--- config.mk ---
export PLATFORM = ihp-sg13g2
export DESIGN_NAME = dualport_ram_pipe_flat
export DESIGN_NICKNAME = d
export VERILOG_FILES = /design/src/rtl/dp_ram_pkg.sv /design/src/rtl/dualport_ram_pipe_if.sv /design/src/rtl/dp_ram_core.sv /design/src/rtl/dualport_ram_pipe.sv /design/src/flat_wrapper.sv
export SDC_FILE = /design/constraint.sdc
export NUM_CORES = 1
export LEC_CHECK = 0
export BUFFER_PORTS_ARGS = -buffer_cell sg13g2_buf_1
export CAP_MARGIN = 30
export CORE_UTILIZATION = 30
export CTS_CLUSTER_DIAMETER = 200
export DETAILED_ROUTE_END_ITERATION = 12
export PLACE_DENSITY = 0.58
export SLEW_MARGIN = 20
export SYNTH_ARGS = -nofsm -noshare
export SYNTH_HDL_FRONTEND = slang
export SYNTH_HIERARCHICAL = 1
export SYNTH_SLANG_ARGS = --single-unit
--- constraint.sdc ---
create_clock -name clk -period 1.7 [get_ports clk]
set_clock_uncertainty 0.1 [all_clocks]
set_input_delay 0.085 -clock clk [delete_from_list [all_inputs] [get_ports clk]]
set_output_delay 0.085 -clock clk [all_outputs]
set_load 0.03 [all_outputs]
--- src/rtl/dp_ram_pkg.sv ---
// Shared types and default geometry for the pipelined dual-port RAM.
package dp_ram_pkg;

  localparam int DP_DATA_W = 8;
  localparam int DP_ADDR_W = 4;
  localparam int DP_RD_LAT = 1;

  typedef enum logic {
    CLEAR = 1'b0,
    READY = 1'b1
  } dp_state_t;

endpackage

--- src/rtl/dualport_ram_pipe_if.sv ---
// Request/response bundle of the pipelined dual-port RAM; state is exported for observation.
interface dualport_ram_pipe_if
  import dp_ram_pkg::*;
#(
  parameter int DATA_W = DP_DATA_W,
  parameter int ADDR_W = DP_ADDR_W
);

  logic [DATA_W-1:0] data_in;
  logic [ADDR_W-1:0] wr_addr;
  logic              write;
  logic [ADDR_W-1:0] rd_addr;
  logic              read;
  logic              clr;
  logic [DATA_W-1:0] data_out;
  logic              rd_valid;
  logic              busy;
  logic              collision;
  dp_state_t         state;

  // No backpressure: a request is taken on any rising edge where busy is low,
  // and every taken read produces exactly one rd_valid cycle RD_LAT clocks later.
  modport master (
    output data_in, wr_addr, write, rd_addr, read, clr,
    input  data_out, rd_valid, busy, collision, state
  );

  modport slave (
    input  data_in, wr_addr, write, rd_addr, read, clr,
    output data_out, rd_valid, busy, collision, state
  );

endinterface

--- src/rtl/dp_ram_core.sv ---
// Storage array with write-first bypass and a 1- or 2-stage registered read path.
module dp_ram_core
  import dp_ram_pkg::*;
#(
  parameter int DATA_W = DP_DATA_W,
  parameter int ADDR_W = DP_ADDR_W,
  parameter int RD_LAT = DP_RD_LAT
) (
  input  logic              clk,
  input  logic              rst,
  input  logic              we,
  input  logic [ADDR_W-1:0] waddr,
  input  logic [DATA_W-1:0] wdata,
  input  logic              re,
  input  logic [ADDR_W-1:0] raddr,
  output logic [DATA_W-1:0] rdata,
  output logic              rvalid,
  output logic              coll
);

  logic [DATA_W-1:0] mem [2**ADDR_W];
  logic              hit;
  logic [DATA_W-1:0] rd_word;
  logic [DATA_W-1:0] s1_data;
  logic              s1_valid;
  logic              s1_coll;

  always_ff @(posedge clk) begin
    if (we) mem[waddr] <= wdata;
  end

  assign hit     = we && re && (waddr == raddr);
  assign rd_word = hit ? wdata : mem[raddr];

  // Read data is captured at the accepting edge, so later clears cannot disturb it.
  always_ff @(posedge clk or posedge rst) begin
    if (rst) begin
      s1_data  <= '0;
      s1_valid <= 1'b0;
      s1_coll  <= 1'b0;
    end else begin
      s1_valid <= re;
      s1_coll  <= hit;
      if (re) s1_data <= rd_word;
    end
  end

  generate
    if (RD_LAT == 2) begin : g_lat2
      logic [DATA_W-1:0] s2_data;
      logic              s2_valid;
      logic              s2_coll;

      always_ff @(posedge clk or posedge rst) begin
        if (rst) begin
          s2_data  <= '0;
          s2_valid <= 1'b0;
          s2_coll  <= 1'b0;
        end else begin
          s2_valid <= s1_valid;
          s2_coll  <= s1_coll;
          if (s1_valid) s2_data <= s1_data;
        end
      end

      assign rdata  = s2_data;
      assign rvalid = s2_valid;
      assign coll   = s2_coll;
    end else begin : g_lat1
      assign rdata  = s1_data;
      assign rvalid = s1_valid;
      assign coll   = s1_coll;
    end
  endgenerate

endmodule

--- src/rtl/dualport_ram_pipe.sv ---
// Dual-port RAM top: CLEAR/READY controller, clear counter and request gating.
module dualport_ram_pipe
  import dp_ram_pkg::*;
#(
  parameter int DATA_W = DP_DATA_W,
  parameter int ADDR_W = DP_ADDR_W,
  parameter int RD_LAT = DP_RD_LAT
) (
  input logic                clk,
  input logic                rst,
  dualport_ram_pipe_if.slave bus
);

  localparam logic [ADDR_W:0] CNT_END = (ADDR_W + 1)'(2 ** ADDR_W);

  dp_state_t         state;
  dp_state_t         state_nxt;
  logic [ADDR_W:0]   clr_cnt;
  logic              clr_done;
  logic              busy;
  logic              we;
  logic [ADDR_W-1:0] waddr;
  logic [DATA_W-1:0] wdata;
  logic              re;

  // The extra counter bit lets the last address be detected without wrapping to 0.
  assign clr_done = (clr_cnt + 1'b1) == CNT_END;

  always_ff @(posedge clk or posedge rst) begin
    if (rst) begin
      state   <= CLEAR;
      clr_cnt <= '0;
    end else begin
      state   <= state_nxt;
      clr_cnt <= (state == CLEAR) ? clr_cnt + 1'b1 : '0;
    end
  end

  always_comb begin
    state_nxt = state;
    case (state)
      CLEAR:   if (clr_done) state_nxt = READY;
      READY:   if (bus.clr)  state_nxt = CLEAR;
      default: state_nxt = CLEAR;
    endcase
  end

  // While clearing, the write port is owned by the counter and user requests are dropped.
  always_comb begin
    busy  = (state == CLEAR);
    we    = busy | bus.write;
    waddr = busy ? clr_cnt[ADDR_W-1:0] : bus.wr_addr;
    wdata = busy ? '0 : bus.data_in;
    re    = bus.read & ~busy;
  end

  assign bus.busy  = busy;
  assign bus.state = state;

  dp_ram_core #(
    .DATA_W (DATA_W),
    .ADDR_W (ADDR_W),
    .RD_LAT (RD_LAT)
  ) u_core (
    .clk    (clk),
    .rst    (rst),
    .we     (we),
    .waddr  (waddr),
    .wdata  (wdata),
    .re     (re),
    .raddr  (bus.rd_addr),
    .rdata  (bus.data_out),
    .rvalid (bus.rd_valid),
    .coll   (bus.collision)
  );

endmodule

--- src/flat_wrapper.sv ---
// flat-port wrapper written by rule: the top's interface ports become plain ports
module dualport_ram_pipe_flat import dp_ram_pkg::*;
#(
  parameter int DATA_W = DP_DATA_W,
  parameter int ADDR_W = DP_ADDR_W,
  parameter int RD_LAT = DP_RD_LAT
)
  (clk, rst, bus_data_in, bus_wr_addr, bus_write, bus_rd_addr, bus_read, bus_clr, bus_data_out, bus_rd_valid, bus_busy, bus_collision, bus_state);
  dualport_ram_pipe_if #(.DATA_W(DATA_W), .ADDR_W(ADDR_W)) bus_i ();
  input logic clk;
  input logic rst;
  input wire logic [$bits(bus_i.data_in)-1:0] bus_data_in;
  input wire logic [$bits(bus_i.wr_addr)-1:0] bus_wr_addr;
  input wire logic [$bits(bus_i.write)-1:0] bus_write;
  input wire logic [$bits(bus_i.rd_addr)-1:0] bus_rd_addr;
  input wire logic [$bits(bus_i.read)-1:0] bus_read;
  input wire logic [$bits(bus_i.clr)-1:0] bus_clr;
  output wire logic [$bits(bus_i.data_out)-1:0] bus_data_out;
  output wire logic [$bits(bus_i.rd_valid)-1:0] bus_rd_valid;
  output wire logic [$bits(bus_i.busy)-1:0] bus_busy;
  output wire logic [$bits(bus_i.collision)-1:0] bus_collision;
  output wire logic [$bits(bus_i.state)-1:0] bus_state;
  assign bus_i.data_in = bus_data_in;
  assign bus_i.wr_addr = bus_wr_addr;
  assign bus_i.write = bus_write;
  assign bus_i.rd_addr = bus_rd_addr;
  assign bus_i.read = bus_read;
  assign bus_i.clr = bus_clr;
  assign bus_data_out = bus_i.data_out;
  assign bus_rd_valid = bus_i.rd_valid;
  assign bus_busy = bus_i.busy;
  assign bus_collision = bus_i.collision;
  assign bus_state = bus_i.state;
  dualport_ram_pipe #(.DATA_W(DATA_W), .ADDR_W(ADDR_W), .RD_LAT(RD_LAT)) u_core (.clk(clk), .rst(rst), .bus(bus_i));
endmodule
[Word level (Yosys, flattened, before mapping)]
Memory sizes are Yosys's and may differ from the RTL's. A register that Yosys moved wholly into a read port is not among the register bits.
Cells that the tools add are included.
Word-level totals
  register bits: 8
  RAM bits: 128
  output and inout bits: 12
  word-level logic and storage cells: 21
  memories kept: 1
Memories
  u_core.u_core.mem: depth 16, width 8, rd ports 1, clocked after Yosys merged registers in 1, write ports 1, line dp_ram_core.sv:21  | logic [DATA_W-1:0] mem [2**ADDR_W];
Cells by class
  $add $sub $neg: 1
  equal/unequal tests: 2
  mux-type cells: 8
  bitwise gates (word level): 3
  reductions and logical operators: 2
Operators by type and width (number)
  $mux 8: 1
  $add 5x1->5 const B: 1
  $eq 5x5->1 const B: 1
  $mux 5: 1
  $eq 4x4->1: 1
  $mux 1: 4
  $mux 4: 1
  $logic_and 1x1->1: 2
  $pmux 1 s2: 1
  $and 1x1->1: 1
  $not 1->1: 1
  $or 1x1->1: 1

[Depth between registers and ports, before layout]
Gate-level depths: netlist (run 1).
  word-level depth: 4
  gate-level depth with buffers: 8

[By module]
Netlist (run 1), hierarchy kept.
By module, submodules not included
  dp_ram_core: times used 1, cells each 462, area each 12330.5 um^2
  dualport_ram_pipe: times used 1, cells each 38, area each 631.4 um^2

[Worst setup path before layout (run 1)]
Ideal clock, no wire load.
  path kind: register -> register
  start point: register u_core.state (netlist: u_core/bus.state)
  end point: register u_core.u_core.s1_data[0] (netlist: u_core/u_core/rdata[0]), read port of u_core.u_core.mem
  library setup time: 0.139 ns
  arrival: 1.200 ns
  data required time: 1.461 ns
  path slack: 0.261 ns
  cell stages (with the launch flop): 9
  clock period less this slack: 1.439 ns
  cell sequence: dfrbpq_1 buf_4 mux2_1 buf_4 xor2_1 nor3_1 buf_4 a221oi_1 a221oi_1
Between the ends
  longest elaborated chain between the ends: 1
RTL lines
  start, declared: line dualport_ram_pipe.sv:16  | dp_state_t state;
  start signal, assigned: line dualport_ram_pipe.sv:34  | state <= state_nxt;
  $and 1x1->1: line dualport_ram_pipe.sv:54  | re = bus.read & ~busy;
  end, declared: line dp_ram_core.sv:24  | logic [DATA_W-1:0] s1_data;
Every way passes these cells.

[Final worst setup path (run 1)]
  start point: register u_core.state (netlist: u_core/bus.state)
  end point: register u_core.u_core.s1_data[6] (netlist: u_core/u_core/rdata[6]), read port of u_core.u_core.mem
Same word-level chain as after synthesis.

==> run metrics, run 1 <==
Initial Utilization 30.6%; CP arrival 1740 ps; Max Slew Vio Count 0; fill count 2571; WL Metal2 13.0 mm; Antenna Nets Post-Route 0; outcome complete, but fails checks; crit path time final 1600 ps; Routed WL 24.0 mm; Hold Path End u_core/u_core/mem[3][2]; largest family of logic cells by synthesized area multiplexers; WL Metal4 487 um; power share of the clock group 29.0%; DR pass1 iterations 4; number of tapcells 0; highest metal used Metal5; Post-Syn Area 13000 um2; unrepaired setup endpoints after global routing false; # port buffers 32; CP Capture Type register; crit share post-route 94.0%; Worst Tran Pin Value 320 ps; largest net degree at the start of global routing 17; grt ovf 0; number of max-fanout violations in the final report 1; Setup WS post-layout 102 ps; # DRC 0; Critical Path Fanout Max 8; Setup CP Type register to register; Post-Syn Instances 500; worst r2r dst u_core/u_core/rdata[6]; area grow syn2layout 20.5%; Hold Path Depth 3; RR Startpoint u_core/bus.state; top_reg_cell synth dfrbpq_1; simple-gate share of the synthesized area 5.29%; Core ar. 42300 um2; # H-tree levels 5; Max Cap Viol 0; setup_tns 0 ps; Inserted Clock Buffers 49; Yosys warning total 5; post-layout instance area 15600 um2; xor/xnor share of the synthesized area 0.896%; DR vias/cell 5.92; Die Span X 243 um; switching share of power 21.9%; crit start category register; P_sw 3.05 mW; Tot Pwr 14.0 mW; mux cell area share after synthesis 30.4%; final setup fails 0; failing checks fanout limit; Crit path required time 1840 ps; Seq pwr share 49.5%; Clock Pin Slew Worst Setup and Hold Paths 20 ps; vias in the first global route 4900; layout cell share with drive strength beyond 1 11.5%; antenna violations before repair 0; gpl congestion 0.449; FP Rows 54; final count of hold timing violations 0; Root Driver buf_8; register area 7050 um2; vias 4395; initial drt markers 260; placed wire-length estimate 17.4 mm; syn avg cell area 25.9 um2; peak supply drop 8.62 mV; die area 59000 um2; Relative slew margins 87.2%; I/O pin cnt 33; CTS Buffer Depth 3; die outline height 243 um; sequential fraction of the synthesis area 54.4%; Antenna Cells 0; #FFs+latches synth 144; footprint of the multi-input gates 5000 um2; R2R Setup Slk 100 ps; Setup WS pre-CTS 63.9 ps; compound-cell area share of the yosys netlist 1.97%; WL Metal3 10.5 mm; placed cell areas 13900 um2; Hold Crit Class input pin to register; global-route wire length before repair 36.8 mm; Internal 10.9 mW; Netlist cell types 28; Clock Latency Late Sink 370 ps; FMAX 626 MHz; GRT Util Overall 5.62%; min-delay src bus_data_in[2]; leakage 1770 nW; Reg2Reg Depth 7; Sink Count 144; nets@finish 749; Gate power share 21.4%; drt wl/cell 32.4 um; CTS tree built; Pwr Density 893 nW/um2
==> worst max-delay path by stage <==
stage	depth (start not counted)	startpoint	end
6_report	7	u_core/bus.state	u_core/u_core/rdata[6]
4_1_cts	5	u_core/bus.state	u_core/u_core/rdata[0]
5_1_grt	7	u_core/bus.state	u_core/u_core/rdata[6]
3_3_place_gp	5	u_core/bus.state	u_core/u_core/rdata[2]
3_5_place_dp	5	u_core/bus.state	u_core/u_core/rdata[0]
2_1_floorplan	8	u_core/bus.state	u_core/u_core/rdata[0]
==> logic make-up after synthesis <==
kind of cell,count (synthesis)
AOI/OAI and AO/OA,19
DFF,144
muxes,188
and+or+nand+nor,75
xor gates and xnor gates,8
other,1
buffers and inverters,65
==> placed cells by master (no fill, tap or decap), types with 7 or more instances in the layout <==
cell	instances
buf_16	16
mux2_2	7
tiehi	128
buf_1	71
nor2_1	18
buf_8	40
a221oi_1	14
mux4_1	26
dfrbpq_1	144
and2_1	12
dlygate4sd3_1	7
mux2_1	155
inv_1	26
buf_2	18
nand2b_1	11
==> power groups by stage <==
stage               logic (mW)  registers [mW]  clock network, mW
floorplan                 2.36            6.84                  0
global placement          2.91            6.91                  0
detailed placement        2.96            6.97                  0
CTS                       3.00            6.93               4.08
global route              3.26            7.02               4.26
finish                    2.99            6.91               4.05
==> metal layers <==
| metal | global-route usage [%] | vias up |
|---|---|---|
| Metal2 | 14.0 | 2027 |
| Metal3 | 8.88 | 72 |
| Metal4 | 0.0889 | 4 |
| Metal5 | 0 | - |
| Metal1 | - | 2292 |
==> synth_stat cells, types with 7 or more instances <==
cell type | number | area (um2)
nor2_1 | 18 | 131
mux4_1 | 26 | 991
nand2b_1 | 11 | 99.8
a221oi_1 | 14 | 203
and2_1 | 12 | 109
mux2_2 | 7 | 140
dfrbpq_1 | 144 | 7050
mux2_1 | 155 | 2810
buf_1 | 19 | 138
buf_2 | 10 | 90.7
buf_4 | 14 | 203
inv_1 | 10 | 54.4
==> flip-flops by register name, summed over array words and instances, names as in the netlist <==
name and cells:
u_core/u_core/rvalid 1, u_core/u_core/rdata 8, u_core/clr_cnt 5, u_core/bus.state 1, u_core/u_core/coll 1, u_core/u_core/mem 128
==> per-stage QoR <==
stage / hold WS [ps] / std cells / util [%]
global placement: 143 / 668 / 32.8
global route: 25.9 / 742 / 36.9
CTS: 5.13 / 740 / 36.8
finish: 15.0 / 742 / 36.9
floorplan: 58.8 / 627 / -
detailed placement: 144 / 668 / 32.8
==> worst max-delay path: stages, from the launching register on <==
cell and delay (ps):
dfrbpq_1 250, mux2_1 310, xor2_1 150, nor3_1 100
buf_1 190, buf_1 150, a221oi_1 100, nand3b_1 130
==> area by class of cell <==
type / count / share of cell area, %
multi-input combinational: 290 / 32.0
inverter: 10 / 0.349
timing repair buffer: 105 / 6.32
sequential: 144 / 45.2
clock inverter: 16 / 0.558
tie: 128 / 5.95
clock buffer: 49 / 9.63
==> what timing repair did <==
action                                 CTS  global route
setup buffers                            0             2
resized for setup                        0             1
endpoints found under the hold margin   22             0
hold buffers                             7             0
setup endpoints to repair                0             4
Note: power is estimated with default switching activity, not from simulation.
==> run 2: changes to the inputs <==
--- a/config.mk
+++ b/config.mk
@@ -11,7 +11,7 @@
 export CTS_CLUSTER_DIAMETER = 200
 export DETAILED_ROUTE_END_ITERATION = 12
 export PLACE_DENSITY = 0.58
-export SLEW_MARGIN = 20
+export SLEW_MARGIN = 0
 export SYNTH_ARGS = -nofsm -noshare
 export SYNTH_HDL_FRONTEND = slang
 export SYNTH_HIERARCHICAL = 1
==> constraint.sdc (replaced) <==
create_clock -name clk -period 1.85 [get_ports clk]
set_clock_uncertainty 0.1 [all_clocks]
set_input_delay 0.0925 -clock clk [delete_from_list [all_inputs] [get_ports clk]]
set_output_delay 0.0925 -clock clk [all_outputs]
set_load 0.03 [all_outputs]
==> run metrics, run 2 (synthesized netlist as in run 1, its figures left out) <==
outcome complete, but fails checks; failing checks fanout limit; number of tapcells 0; # port buffers 32; Sink Count 144; vias 4369; Max Slew Vio Count 0; Setup CP Type register to register; CTS tree built; CP Capture Type register; vias in the first global route 4813; highest metal used Metal5; global-route wire length before repair 36.3 mm; register area 7050 um2; FMAX 653 MHz; WL Metal2 13.0 mm; Antenna Nets Post-Route 0; unrepaired setup endpoints after global routing false; gpl congestion 0.452; fill count 2596; area grow syn2layout 19.7%; CTS Buffer Depth 3; Worst Tran Pin Value 324 ps; Crit path required time 2000 ps; number of max-fanout violations in the final report 1; layout cell share with drive strength beyond 1 10.7%; Pwr Density 826 nW/um2; final setup fails 0; power share of the clock group 29.0%; fin cells 736; # H-tree levels 5; initial drt markers 287; die area 59000 um2; WL Metal3 10.4 mm; Critical Path Fanout Max 8; Antenna Cells 0; crit share post-route 82.8%; CP arrival 1680 ps; Setup Buffers After CTS 0; DR pass1 iterations 5; GRT Util Overall 5.54%; crit start category register; Die Span X 243 um; leakage 1770 nW; setup_tns 0 ps; die outline height 243 um; placed wire-length estimate 17.1 mm; final count of hold timing violations 0; antenna violations before repair 0; Clock Pin Slew Worst Setup and Hold Paths 30 ps; Internal 10.0 mW; commonest non-fill, non-tap cell in the layout mux2_1; Relative slew margins 87.1%; Gate power share 21.4%; Inserted Clock Buffers 49; nets@finish 743; switching share of power 21.8%; commonest cells after routing, fill and taps aside mux2_1, dfrbpq_1, tiehi; Max Cap Viol 0; FP Rows 54; # DRC 0; peak supply drop 6.44 mV; Seq pwr share 49.6%; Core ar. 42300 um2; Initial Utilization 30.6%; drt wl/cell 32.5 um; max reg flops 128; Top reg by flops u_core/u_core/mem; I/O pin cnt 33; Clock Latency Late Sink 370 ps; crit path time final 1530 ps; largest net degree at the start of global routing 17; P_sw 2.79 mW; WL Metal4 505 um; grt ovf 0; DR vias/cell 5.94; Routed WL 23.9 mm; placed cells 666; Hold Crit Class input pin to register; Root Driver buf_8; footprint of the multi-input gates 5000 um2
run 2: final cells by class:
| type | instances | area share [%] |
|---|---|---|
| inverter | 10 | 0.351 |
| sequential | 144 | 45.5 |
| clock buffer | 49 | 9.70 |
| clock inverter | 16 | 0.562 |
| tie | 128 | 5.99 |
| multi-input combinational | 290 | 32.2 |
| timing repair buffer | 99 | 5.67 |
run 2: final timing paths:
path | from | cells after the start | slack (ps) | endpoint
max | u_core/bus.state | 7 | 320 | u_core/u_core/rdata[7]
min | bus_data_in[3] | 4 | 10 | u_core/u_core/rdata[3]
max reg2reg | u_core/bus.state | 7 | 320 | u_core/u_core/rdata[7]
min reg2reg | u_core/clr_cnt[4] | 2 | 190 | u_core/clr_cnt[4]
max in group asynchronous | rst | 4 | 1050 | u_core/u_core/rdata[1]
min in group asynchronous | rst | 3 | 270 | u_core/u_core/rdata[7]
run 2: repair_timing:
action | in CTS | in global routing
hold buffers | 5 | 0
endpoints found under the hold margin | 17 | 0
gates resized for setup | 0 | 0
run 2: critical path, stage by stage, from the launching register on:
cell      delay [ps]
dfrbpq_1         240
mux2_1           290
xor2_1           150
nor3_1            90
buf_1            180
buf_1            150
a221oi_1          80
nand3b_1         110
run 2: through the flow:
stage	util [%]	hold slack, ps	worst slack (ps)	power (mW)	area [um2]
after global routing	36.6	2.22	213	13.3	15500
after global placement	32.7	167	230	9.04	13800
after detailed placement	32.7	153	231	9.13	13800
final	36.6	11.6	319	12.8	15500
after CTS	36.6	12.2	323	12.9	15500
after floorplan	-	66.3	411	8.45	13900
run 2: routing by layer:
layer	GRT usage, %	vias up
Metal3	8.65	79
Metal5	0	-
Metal4	0.0222	2
Metal1	-	2286
Metal2	14.0	2002
run 2: power groups by stage:
stage	Clock (mW)	Sequential (mW)	Combinational, mW
2_1_floorplan	0	6.29	2.16
3_3_place_gp	0	6.35	2.69
3_5_place_dp	0	6.39	2.74
4_1_cts	3.75	6.36	2.77
5_1_grt	3.91	6.44	2.97
6_report	3.72	6.35	2.74
==> run 3: changes to the inputs <==
--- a/config.mk
+++ b/config.mk
@@ -10,7 +10,7 @@
 export CORE_UTILIZATION = 30
 export CTS_CLUSTER_DIAMETER = 200
 export DETAILED_ROUTE_END_ITERATION = 12
-export PLACE_DENSITY = 0.58
+export PLACE_DENSITY = 0.59
 export SLEW_MARGIN = 0
 export SYNTH_ARGS = -nofsm -noshare
 export SYNTH_HDL_FRONTEND = slang
==> constraint.sdc (replaced) <==
create_clock -name clk -period 1.3 [get_ports clk]
set_clock_uncertainty 0.1 [all_clocks]
set_input_delay 0.065 -clock clk [delete_from_list [all_inputs] [get_ports clk]]
set_output_delay 0.065 -clock clk [all_outputs]
set_load 0.03 [all_outputs]
==> run metrics, run 3 (synthesized netlist as in run 1, its figures left out) <==
global-route wire length before repair 35.7 mm; fill count 2498; Initial Utilization 30.6%; Relative slew margins 88.6%; commonest cells after routing, fill and taps aside mux2_1, dfrbpq_1, tiehi; Antenna Cells 0; crit share post-route 104%; FMAX 740 MHz; layout cell share with drive strength beyond 1 19.3%; Antenna Nets Post-Route 0; Hold Crit Class input pin to register; Setup CP Type register to register; WL Metal2 12.7 mm; drt wl/cell 30.3 um; highest metal used Metal4; RR Startpoint u_core/bus.state; max reg flops 128; final setup fails 24; DR pass1 iterations 4; Worst path max stage delay 210 ps; Crit path required time 1460 ps; Root Driver buf_8; FP Rows 54; min-delay src bus_rd_addr[3]; CP arrival 1520 ps; Worst Tran Pin Value 287 ps; Clock Pin Slew Worst Setup and Hold Paths 30 ps; crit start category register; Hold Path End u_core/u_core/rdata[4]; Core ar. 42300 um2; Hold Path Depth 6; WL Metal3 10.8 mm; Max Cap Viol 0; Reg2Reg Depth 8; most frequent CP cell buf_2; outcome complete, but fails checks; final count of hold timing violations 0; setup_tns -299 ps; gpl congestion 0.439; largest net degree at the start of global routing 17; Worst path depth 8; crit-path cells mux2_2, buf_2, buf_2, nand2_2, nor2_2, buf_8, buf_1, mux2_1; CTS Buffer Depth 3; Sink Count 144; # DRC 0; # H-tree levels 5; placed wire-length estimate 16.6 mm; DR vias/cell 5.67; I/O pin cnt 33; Buf+Inv Stages, Crit Path 4; CTS tree built; nets@finish 786; unrepaired setup endpoints after global routing true; Max Slew Vio Count 0; Inserted Clock Buffers 49; # port buffers 32; leakage 1740 nW; die area 59000 um2; Die Span X 243 um; Pwr Density 1140 nW/um2; number of max-fanout violations in the final report 1; commonest non-fill, non-tap cell in the layout mux2_1; WL Metal4 200 um; Top reg by flops u_core/u_core/mem; crit path time final 1350 ps; initial drt markers 210; antenna violations before repair 0; die outline height 243 um; vias 4417; crit-path leading delay family buffers and inverters; number of tapcells 0; CP Capture Type register; slowest cell on the critical path dfrbpq_2; failing checks fanout limit, setup timing; grt ovf 0; Critical Path Fanout Max 6; Routed WL 23.6 mm; peak supply drop 35.4 mV; Setup crit start u_core/bus.state; vias in the first global route 4974; final hold slack 125 ps; worst r2r dst u_core/u_core/mem[10][5]; Clock Latency Late Sink 380 ps; Setup WS post-layout -52.0 ps; GRT Util Overall 5.46%; area grow syn2layout 28.1%; R2R Setup Slk -50 ps
-- run 3: routing by layer --
layer   GRT usage, %  vias to the layer above
Metal5             0                        -
Metal4        0.0889                        0
Metal3          9.07                       38
Metal2          13.1                     2014
Metal1             -                     2365
-- run 3: area by class of cell --
type	instances	area, um2	share of cell area (%)
Clock buffer	49	1500	9.06
Clock inverter	16	87.1	0.525
Inverter	10	54.4	0.328
Multi-Input combinational cell	290	5110	30.8
Sequential cell	144	7060	42.5
Tie cell	128	929	5.60
Timing Repair Buffer	142	1860	11.2
-- run 3: worst max-delay path by stage --
stage | to | slack, ps
2_1_floorplan | u_core/u_core/rdata[0] | -40
3_3_place_gp | u_core/u_core/rdata[6] | -50
3_5_place_dp | u_core/u_core/rdata[0] | -70
4_1_cts | u_core/u_core/mem[5][3] | -40
5_1_grt | u_core/u_core/mem[9][4] | -140
6_report | u_core/u_core/mem[10][5] | -50
-- run 3: worst reg2reg max path, stage delays in order, from the launching register on --
cell      delay (ps)
dfrbpq_2         210
mux2_2           180
buf_2             90
buf_2             70
nand2_2          100
nor2_2           130
buf_8            120
buf_1             80
mux2_1           150
-- run 3: power breakdown --
group	total, mW	switching, mW	internal (mW)
sequential	8.91	0.552	8.36
combinational	4.79	1.95	2.84
clock	5.31	1.62	3.68
total	19.0	4.13	14.9
-- run 3: repair_timing --
| item | 4_1_cts | 5_1_grt |
|---|---|---|
| gates resized for setup | 16 | 31 |
| pin swaps | 8 | 11 |
| cloned | 0 | 0 |
| setup buffers | 4 | 9 |
| hold buffers | 11 | 0 |
| endpoints found under the hold margin | 38 | 0 |
| endpoints found under the setup margin | 103 | 133 |
-- run 3: stage by stage --
step	utilization [%]	cells	setup WS [ps]	power, mW	cell area, um2
3_5_place_dp	34.2	690	-65.8	13.3	14500
5_1_grt	39.2	779	-136	19.8	16600
3_3_place_gp	34.2	690	-46.2	13.3	14500
6_report	39.2	779	-52.0	19.0	16600
4_1_cts	38.6	770	-40.4	18.8	16300
2_1_floorplan	-	627	-43.1	12.1	13900
